===== config.mk =====
export PLATFORM = ihp-sg13g2
export DESIGN_NAME = loproc_mul_accumulator
export DESIGN_NICKNAME = d
export VERILOG_FILES = /design/src/rtl/loproc_mul_accumulator_pkg.sv /design/src/rtl/loproc_op_fifo.sv /design/src/rtl/loproc_mul_accumulator.sv
export SDC_FILE = /design/constraint.sdc
export NUM_CORES = 1
export LEC_CHECK = 0
export ABC_AREA = 1
export BUFFER_PORTS_ARGS = -buffer_cell sg13g2_buf_4
export CAP_MARGIN = 20
export CORE_MARGIN = 17
export CORE_UTILIZATION = 60
export CTS_BUF_LIST = sg13g2_buf_4
export DETAILED_ROUTE_END_ITERATION = 10
export GPL_TIMING_DRIVEN = 0
export PLACE_DENSITY = 0.92
export SLEW_MARGIN = 20
export SYNTH_ARGS = -nofsm -noshare
export SYNTH_HDL_FRONTEND = slang
export SYNTH_HIERARCHICAL = 1
export SYNTH_SLANG_ARGS = --single-unit

===== constraint.sdc =====
create_clock -name acc_clk -period 9.9 [get_ports acc_clk]
set_input_delay 1.98 -clock acc_clk [delete_from_list [all_inputs] [get_ports acc_clk]]
set_output_delay 1.98 -clock acc_clk [all_outputs]
set_load 0.05 [all_outputs]

===== src/rtl/loproc_mul_accumulator_pkg.sv =====
// Shared constants for the LoPROC multiply-accumulate back end.
// The op encodings match the ones the issue stage puts on cmd_op.
package loproc_mul_accumulator_pkg;

    localparam int MAC_DATA_WIDTH = 32;
    localparam int MAC_Q_DEPTH    = 4;

    localparam logic [1:0] MAC_OP_MUL  = 2'b00;
    localparam logic [1:0] MAC_OP_MAC  = 2'b01;
    localparam logic [1:0] MAC_OP_MSU  = 2'b10;
    localparam logic [1:0] MAC_OP_RSVD = 2'b11;

endpackage


===== src/rtl/loproc_op_fifo.sv =====
// Small synchronous circular FIFO with occupancy count; DEPTH must be a power of 2 (>= 2).
// A push into a full FIFO is accepted only when a pop happens in the same cycle.
module loproc_op_fifo #(
    parameter int WIDTH = 2,
    parameter int DEPTH = 4
) (
    input  logic                       clk_i,
    input  logic                       rst_ni,
    input  logic                       push_i,
    input  logic                       pop_i,
    input  logic [WIDTH-1:0]           wdata_i,
    output logic [WIDTH-1:0]           rdata_o,
    output logic [$clog2(DEPTH):0]     count_o,
    output logic                       full_o,
    output logic                       empty_o
);

    localparam int AW = $clog2(DEPTH);
    localparam logic [AW:0] FULL_CNT = DEPTH[AW:0];

    logic [WIDTH-1:0] mem_q [DEPTH];
    logic [AW-1:0]    wr_ptr_q, wr_ptr_d;
    logic [AW-1:0]    rd_ptr_q, rd_ptr_d;
    logic [AW:0]      count_q, count_d;
    logic             do_push, do_pop;

    assign full_o  = (count_q == FULL_CNT);
    assign empty_o = (count_q == '0);
    assign count_o = count_q;
    assign rdata_o = mem_q[rd_ptr_q];

    assign do_pop  = pop_i && !empty_o;
    assign do_push = push_i && (!full_o || do_pop);

    always_comb begin
        wr_ptr_d = wr_ptr_q;
        rd_ptr_d = rd_ptr_q;
        count_d  = count_q;
        if (do_push) wr_ptr_d = wr_ptr_q + 1'b1;
        if (do_pop)  rd_ptr_d = rd_ptr_q + 1'b1;
        case ({do_push, do_pop})
            2'b10:   count_d = count_q + 1'b1;
            2'b01:   count_d = count_q - 1'b1;
            default: count_d = count_q;
        endcase
    end

    always_ff @(posedge clk_i) begin
        if (!rst_ni) begin
            wr_ptr_q <= '0;
            rd_ptr_q <= '0;
            count_q  <= '0;
        end else begin
            wr_ptr_q <= wr_ptr_d;
            rd_ptr_q <= rd_ptr_d;
            count_q  <= count_d;
        end
    end

    // Storage needs no reset: entries are only read once counted in.
    always_ff @(posedge clk_i) begin
        if (do_push) mem_q[wr_ptr_q] <= wdata_i;
    end

endmodule


===== src/rtl/loproc_mul_accumulator.sv =====
// HI/LO accumulator fed by loproc_multiplier products; the op for each product is
// queued at issue time and popped in order when the product arrives.
module loproc_mul_accumulator
    import loproc_mul_accumulator_pkg::*;
#(
    parameter int DATA_WIDTH = MAC_DATA_WIDTH,
    parameter int Q_DEPTH    = MAC_Q_DEPTH
) (
    input  logic                         acc_clk,
    input  logic                         acc_rst_n,
    input  logic                         cmd_valid,
    input  logic [1:0]                   cmd_op,
    output logic                         cmd_full,
    input  logic                         mul_valid,
    input  logic [DATA_WIDTH-1:0]        mul_out_l,
    input  logic [DATA_WIDTH-1:0]        mul_out_h,
    input  logic                         acc_clr,
    output logic [DATA_WIDTH-1:0]        acc_lo,
    output logic [DATA_WIDTH-1:0]        acc_hi,
    output logic                         acc_valid,
    output logic [$clog2(Q_DEPTH):0]     pending,
    output logic                         err_overflow,
    output logic                         err_underflow
);

    localparam int AW = 2 * DATA_WIDTH;

    // cmd_valid and mul_valid are single-cycle qualifiers with no back-pressure:
    // a cmd_valid while cmd_full (and no pop) is lost and flagged, and a
    // mul_valid with nothing queued is applied as MUL and flagged.
    logic              push, pop, fifo_empty;
    logic [1:0]        head_op, op_sel;
    logic [AW-1:0]     prod;
    logic [AW-1:0]     acc_q, acc_d;
    logic              valid_q, valid_d;
    logic              ovf_q, ovf_d;
    logic              unf_q, unf_d;

    assign pop  = mul_valid && !fifo_empty;
    assign push = cmd_valid && (!cmd_full || mul_valid);

    loproc_op_fifo #(
        .WIDTH (2),
        .DEPTH (Q_DEPTH)
    ) u_op_fifo (
        .clk_i   (acc_clk),
        .rst_ni  (acc_rst_n),
        .push_i  (push),
        .pop_i   (pop),
        .wdata_i (cmd_op),
        .rdata_o (head_op),
        .count_o (pending),
        .full_o  (cmd_full),
        .empty_o (fifo_empty)
    );

    assign prod   = {mul_out_h, mul_out_l};
    assign op_sel = fifo_empty ? MAC_OP_MUL : head_op;

    always_comb begin
        acc_d = acc_q;
        if (acc_clr) begin
            acc_d = '0;
        end else if (mul_valid) begin
            case (op_sel)
                MAC_OP_MAC: acc_d = acc_q + prod;
                MAC_OP_MSU: acc_d = acc_q - prod;
                default:    acc_d = prod;
            endcase
        end
    end

    // Clear wins over any error raised in the same cycle.
    assign valid_d = mul_valid && !acc_clr;
    assign ovf_d   = acc_clr ? 1'b0 : (ovf_q || (cmd_valid && cmd_full && !mul_valid));
    assign unf_d   = acc_clr ? 1'b0 : (unf_q || (mul_valid && fifo_empty));

    always_ff @(posedge acc_clk) begin
        if (!acc_rst_n) begin
            acc_q   <= '0;
            valid_q <= 1'b0;
            ovf_q   <= 1'b0;
            unf_q   <= 1'b0;
        end else begin
            acc_q   <= acc_d;
            valid_q <= valid_d;
            ovf_q   <= ovf_d;
            unf_q   <= unf_d;
        end
    end

    assign acc_lo        = acc_q[DATA_WIDTH-1:0];
    assign acc_hi        = acc_q[AW-1:DATA_WIDTH];
    assign acc_valid     = valid_q;
    assign err_overflow  = ovf_q;
    assign err_underflow = unf_q;

endmodule


# Word-level counts from Yosys, hierarchy flattened
# Memory sizes are Yosys's and may differ from the RTL's. A register that Yosys moved wholly into a read port is not among the register bits.
# Index checks and enable logic that the tools add are counted.
# word_totals
ff_bits,74
mem_count,1
in_bits,71
elab_cells,46
latchBits,0
output_inout_bits,71
ramBits,8
rom_bits,0
# op_classes
n_bitwise,1
n_addsub,6
n_reduce_logical,19
magnitude_cmp,0
muxes,7
mul,0
n_eq_ne,5
n_shift,0
div,0
# mem_list
name,words,word_bits,read_ports,rd_clocked_by_memory_dff,write_ports,line,source
u_op_fifo.mem_q,4,2,1,1,1,loproc_op_fifo.sv:21,logic [WIDTH-1:0] mem_q [DEPTH];
# op_table
op,count
one-hot mux 64 bit (2 select lines),1
adder 64 bit,1
subtractor 64 bit,1
logical AND 1 bit,8
two-way mux 2 bit,3
one-hot mux 3 bit (2 select lines),1
adder 2 x 1 -> 2 bit (second input constant),2
== test 2 x 1 -> 1 bit (second input constant),2
== test 2 bit (second input constant),2
zero test 1 bit,4
logical OR 1 bit,4
adder 3 x 1 -> 3 bit (second input constant),1
== test 3 bit (second input constant),1
zero test 3 bit,1
subtractor 3 x 1 -> 3 bit (second input constant),1
two-way mux 1 bit,2
nonzero test 2 bit,1
OR reduction 2 bit,1
NOT 1 bit,1

# Longest topological paths before layout
# logic_depth
word_depth,8
mapped_depth,62
depth_no_buf,61

# Hierarchy
# Netlist, hierarchy kept.
# modules_own_cells
module,cells_per_inst,area_per_inst_um2,instances,seq_area_each_um2
loproc_mul_accumulator,1257,13525.4,1,3282.2
loproc_op_fifo,99,1513.1,1,832.8

# Worst setup path after synthesis
# OpenSTA, ideal clock, no wires.
# synth_timing
path_kind,input port to flip-flop
start,input mul_out_l[3]
end,register acc_q[63]
setup_time_ps,124
required_ps,9776
path_buffers,0
arrival_ps,5797
setup_slack_ps,3979
cell_stages,39
cell_sequence,inv_2 > nand4_1 > nor2_2 > nand2_2 > nor2_2 > nand3_1 > nand3b_1 > nand3b_1 > nor2_2 > nand3_1 > nor2_2 > nand3_1 > nor2_2 > nand3_1 > nand3b_1 > nor3_2 > nand2_2 > nor2_2 > [... 3 more ...] > nor2_2 > nand4_1 > nor2_2 > nand2_2 > inv_4 > nand3_1 > nor2_2 > a21oi_2 > xnor2_1 > xor2_1 > nand2_2 > o21ai_1 > nor2b_2 > nand2_1 > nand2_1 > nand3_1 > nand2_2 > a21oi_2
# synth_via
elab_chain_cells,2
word_cells_on_any_way,3
classes_between,add/sub (2); mux (1)
# synth_rtl
item,line,source
start: declaration,loproc_mul_accumulator.sv:15,"input logic [DATA_WIDTH-1:0] mul_out_l,"
subtractor 64 bit or adder 64 bit (tied branches),"loproc_mul_accumulator.sv:67, loproc_mul_accumulator.sv:66",
one-hot mux 64 bit (2 select lines) *,loproc_mul_accumulator.sv:65,case (op_sel)
end signal: assignment,loproc_mul_accumulator.sv:80,acc_q <= '0;
end signal: assignment,loproc_mul_accumulator.sv:85,acc_q <= acc_d;
end: declaration,loproc_mul_accumulator.sv:34,"logic [AW-1:0] acc_q, acc_d;"
# Mark *: on every way between the ends. The rest lies on a longest branch, timed or not.
# A chain may end at the register's enable or synchronous reset.

# Worst setup path after layout
# layout_timing
start,input mul_out_l[0]
end,register acc_q[63]
# The elaborated chain is that of the path after synthesis.

==> results.json <==
{
  "cts_tree": "built",
  "wl_um": 36200,
  "critical_path_required_ns": 10.08,
  "worst_pin_slew_ns": 0.293,
  "crit_type": "primary input to register",
  "fin_worst_skew_ns": 0.0113,
  "grt_pass1_vias": 8997,
  "reg2reg_slack_ns": 4.81,
  "synth_flop_cell": "dfrbpq_1",
  "cts_root_buffer": "buf_4",
  "antenna_found_initial": 0,
  "rsz0062_at_grt": "no",
  "track_usage_pct": 13.0,
  "drt-vias-per-instance": 5.81,
  "gp_congestion": 0.521,
  "synth_cell_types": 33,
  "violations": "max-fanout violations",
  "vias": 9564,
  "layout_setup_ws_ns": 3.16,
  "yosysSeqAreaShare_pct": 27.4,
  "area_growth_syn_to_layout_pct": 21.5,
  "drt_iter0_drc": 756,
  "grt_max_degree": 17,
  "cp_top_family": "simple AND/OR/NAND/NOR gates",
  "leakage_nw": 487,
  "grt_pass1_wl_um": 56400,
  "crit_start": "mul_out_l[0]",
  "dp_slack_ns": 2.93,
  "finalHoldViolations": 0,
  "clkLatencyLatePin_ns": 0.30,
  "setup_viol": 0,
  "h-tree-depth": 4,
  "p_per_area_mw_per_mm2": 60.0,
  "num_antenna_cells": 0,
  "maxCapViolations": 0,
  "clock-sinks": 84,
  "cp_slowest_stage_delay_ns": 0.22,
  "maxSlewHeadroom_pct": 88.3,
  "final.setup.tns_ns": 0,
  "dr.pass1.iters": 5,
  "reg2regPathDepth": 59,
  "io_pins": 142,
  "die-area_mm2": 0.0370,
  "place.port_buffers": 140,
  "drive_gt1_share_pct": 13.7,
  "synth_cells": 1356,
  "peakVddDrop_v": 0.00146,
  "outcome": "complete, but fails checks",
  "initial_utilization_pct": 61.5,
  "min_period_over_period_pct": 68.1,
  "power_mw": 1.10,
  "crit_path_top_delay_cell": "nand3_1",
  "placementRows": 41,
  "critPathArrivalTime_ns": 6.92,
  "ys_ff_latch": 84,
  "maxSlewViolCount": 0,
  "holdBufCountCts": 0,
  "gr-total-overflow": 0,
  "path_common_cell": "nor2_2",
  "min_path_type": "register to register",
  "drv_fanout": 1,
  "coreArea_mm2": 0.0245,
  "cp-start-kind": "primary input",
  "avgSynthCellArea_um2": 11.1,
  "cp-end-kind": "register",
  "cts_inserted_buffers": 17,
  "cts.clk_slew.worst_paths_ns": 0.05,
  "syn_area_mm2": 0.0150,
  "dp_hpwl_um": 30300,
  "die_h_um": 192,
  "yosys_warnings": 4,
  "rr_endpoint": "acc_q[63]$_SDFFE_PP0P_",
  "drtAntennaViolNets": 0,
  "finalNetCount": 1708,
  "r2r-start": "u_op_fifo/count_o[0]$_SDFFE_PN0P_",
  "wl_per_cell_um": 22.0,
  "cp_max_fo": 5,
  "taps": 0,
  "max_freq_mhz": 148,
  "fillers": 1231,
  "finalCriticalPeriod_ns": 6.74,
  "post-route-drc-count": 0,
  "cp.depth": 40,
  "cts_buffer_depth": 2,
  "die_w_um": 192,
  "crit_buf_inv": 3,
  "postCtsResizedCells": 0,
  "post-cts-setup-buffers": 0,
  "crit_end": "acc_q[63]$_SDFFE_PP0P_"
}
placed cells by master, fill, tap and decap left out, drive strengths merged:
cell	Yosys	routed
xor2	15	15
or2	13	13
nand4	5	5
a221oi	3	3
nand3b	13	13
tiehi	2	84
a21o	7	7
dfrbpq	84	84
nand2b	36	36
nor4	4	4
nor2	116	116
nor3	19	19
buf	41	238
and2	10	10
nand2	360	360
nand3	65	65
a21oi	155	155
xnor2	90	90
inv	181	193
mux2	1	1
nor2b	18	18
a22oi	27	27
o21ai	91	91
metal layers:
metal / GRT usage [%] / routed length (um)
Metal2: 34.1 / 18600
Metal3: 19.3 / 14600
Metal4: 0.385 / 2890
Metal5: 0 / 111
worst min-delay path: stages, from the launching register on:
cell and delay (ns):
dfrbpq_1 0.19, nand2_1 0.04, o21ai_1 0.04
registers in the layout, indices dropped and copies added (netlist names), named ones only:
name and flops:
acc_q 64, u_op_fifo/mem_q 8, u_op_fifo/count_o 3, u_op_fifo/rd_ptr_q 2, u_op_fifo/wr_ptr_q 2, acc_valid 1, err_overflow 1, err_underflow 1
through the flow:
step	hold WS, ns	utilization (%)	instance area (um2)	instances
floorplan	0.268	-	15600	1438
global placement	0.277	72.2	17700	1578
detailed placement	0.283	73.4	18000	1618
CTS	0.296	74.6	18300	1647
global route	0.331	74.6	18300	1647
finish	0.298	74.6	18300	1647
how the worst min path moves through the flow:
| stage | slack, ns | endpoint | startpoint | cells after the start |
|---|---|---|---|---|
| 6_report | 0.30 | u_op_fifo/mem_q[1][1]$_DFFE_PP_ | u_op_fifo/mem_q[1][1]$_DFFE_PP_ | 2 |
| 5_1_grt | 0.33 | u_op_fifo/mem_q[0][1]$_DFFE_PP_ | u_op_fifo/mem_q[0][1]$_DFFE_PP_ | 2 |
| 4_1_cts | 0.30 | u_op_fifo/mem_q[1][1]$_DFFE_PP_ | u_op_fifo/mem_q[1][1]$_DFFE_PP_ | 2 |
| 3_5_place_dp | 0.28 | u_op_fifo/mem_q[1][1]$_DFFE_PP_ | u_op_fifo/mem_q[1][1]$_DFFE_PP_ | 2 |
| 3_3_place_gp | 0.28 | err_underflow$_SDFF_PP0_ | err_underflow$_SDFF_PP0_ | 2 |
| 2_1_floorplan | 0.27 | u_op_fifo/mem_q[0][0]$_DFFE_PP_ | u_op_fifo/mem_q[0][0]$_DFFE_PP_ | 2 |
cells in the mapped netlist (2+ instances only):
cell	count	share of area [%]
xnor2_1	90	8.7
nand3b_1	13	1.1
nor2_2	16	1.2
buf_1	40	1.9
nand4_1	5	0.36
xor2_1	15	1.4
a21oi_1	150	9.0
inv_2	8	0.39
dfrbpq_1	84	27
nor2_1	100	4.8
or2_1	12	0.72
a221oi_1	3	0.29
a22oi_1	27	1.9
nand2_2	28	2.0
nor2b_2	5	0.42
nor3_2	2	0.22
nand3_1	65	3.9
inv_1	172	6.2
tiehi	2	0.097
a21o_1	7	0.59
nor2b_1	13	0.78
nand2b_1	35	2.1
nor4_1	4	0.29
nor3_1	17	1.0
nand2_1	332	16
o21ai_1	91	5.5
and2_1	10	0.60
a21oi_2	5	0.48
cell families after synthesis:
logic type | count (synthesis) | share of synthesized area [%]
AND/OR/NAND/NOR | 659 | 35.8
flip-flops | 84 | 27.4
multiplexers | 1 | 0.121
other | 2 | 0.0965
AO/OA/AOI/OAI | 283 | 17.8
XOR/XNOR | 105 | 10.1
buffers and inverters | 222 | 8.67
cell type report:
cell class / instances / area, um2 / area share (%)
Tie cell: 84 / 610 / 3.34
Multi-Input combinational cell: 1048 / 9610 / 52.6
Sequential cell: 84 / 4120 / 22.5
Inverter: 181 / 1010 / 5.50
Clock inverter: 12 / 65.3 / 0.358
Clock buffer: 17 / 247 / 1.35
Timing Repair Buffer: 180 / 2320 / 12.7
Buffer: 41 / 299 / 1.64
where the power goes:
part / internal (mW) / total [mW] / switching [mW]
logic: 0.161 / 0.431 / 0.270
clock network: 0.0664 / 0.153 / 0.0865
registers: 0.496 / 0.512 / 0.0164
total: 0.723 / 1.10 / 0.373
(Power assumes the default switching activity.)
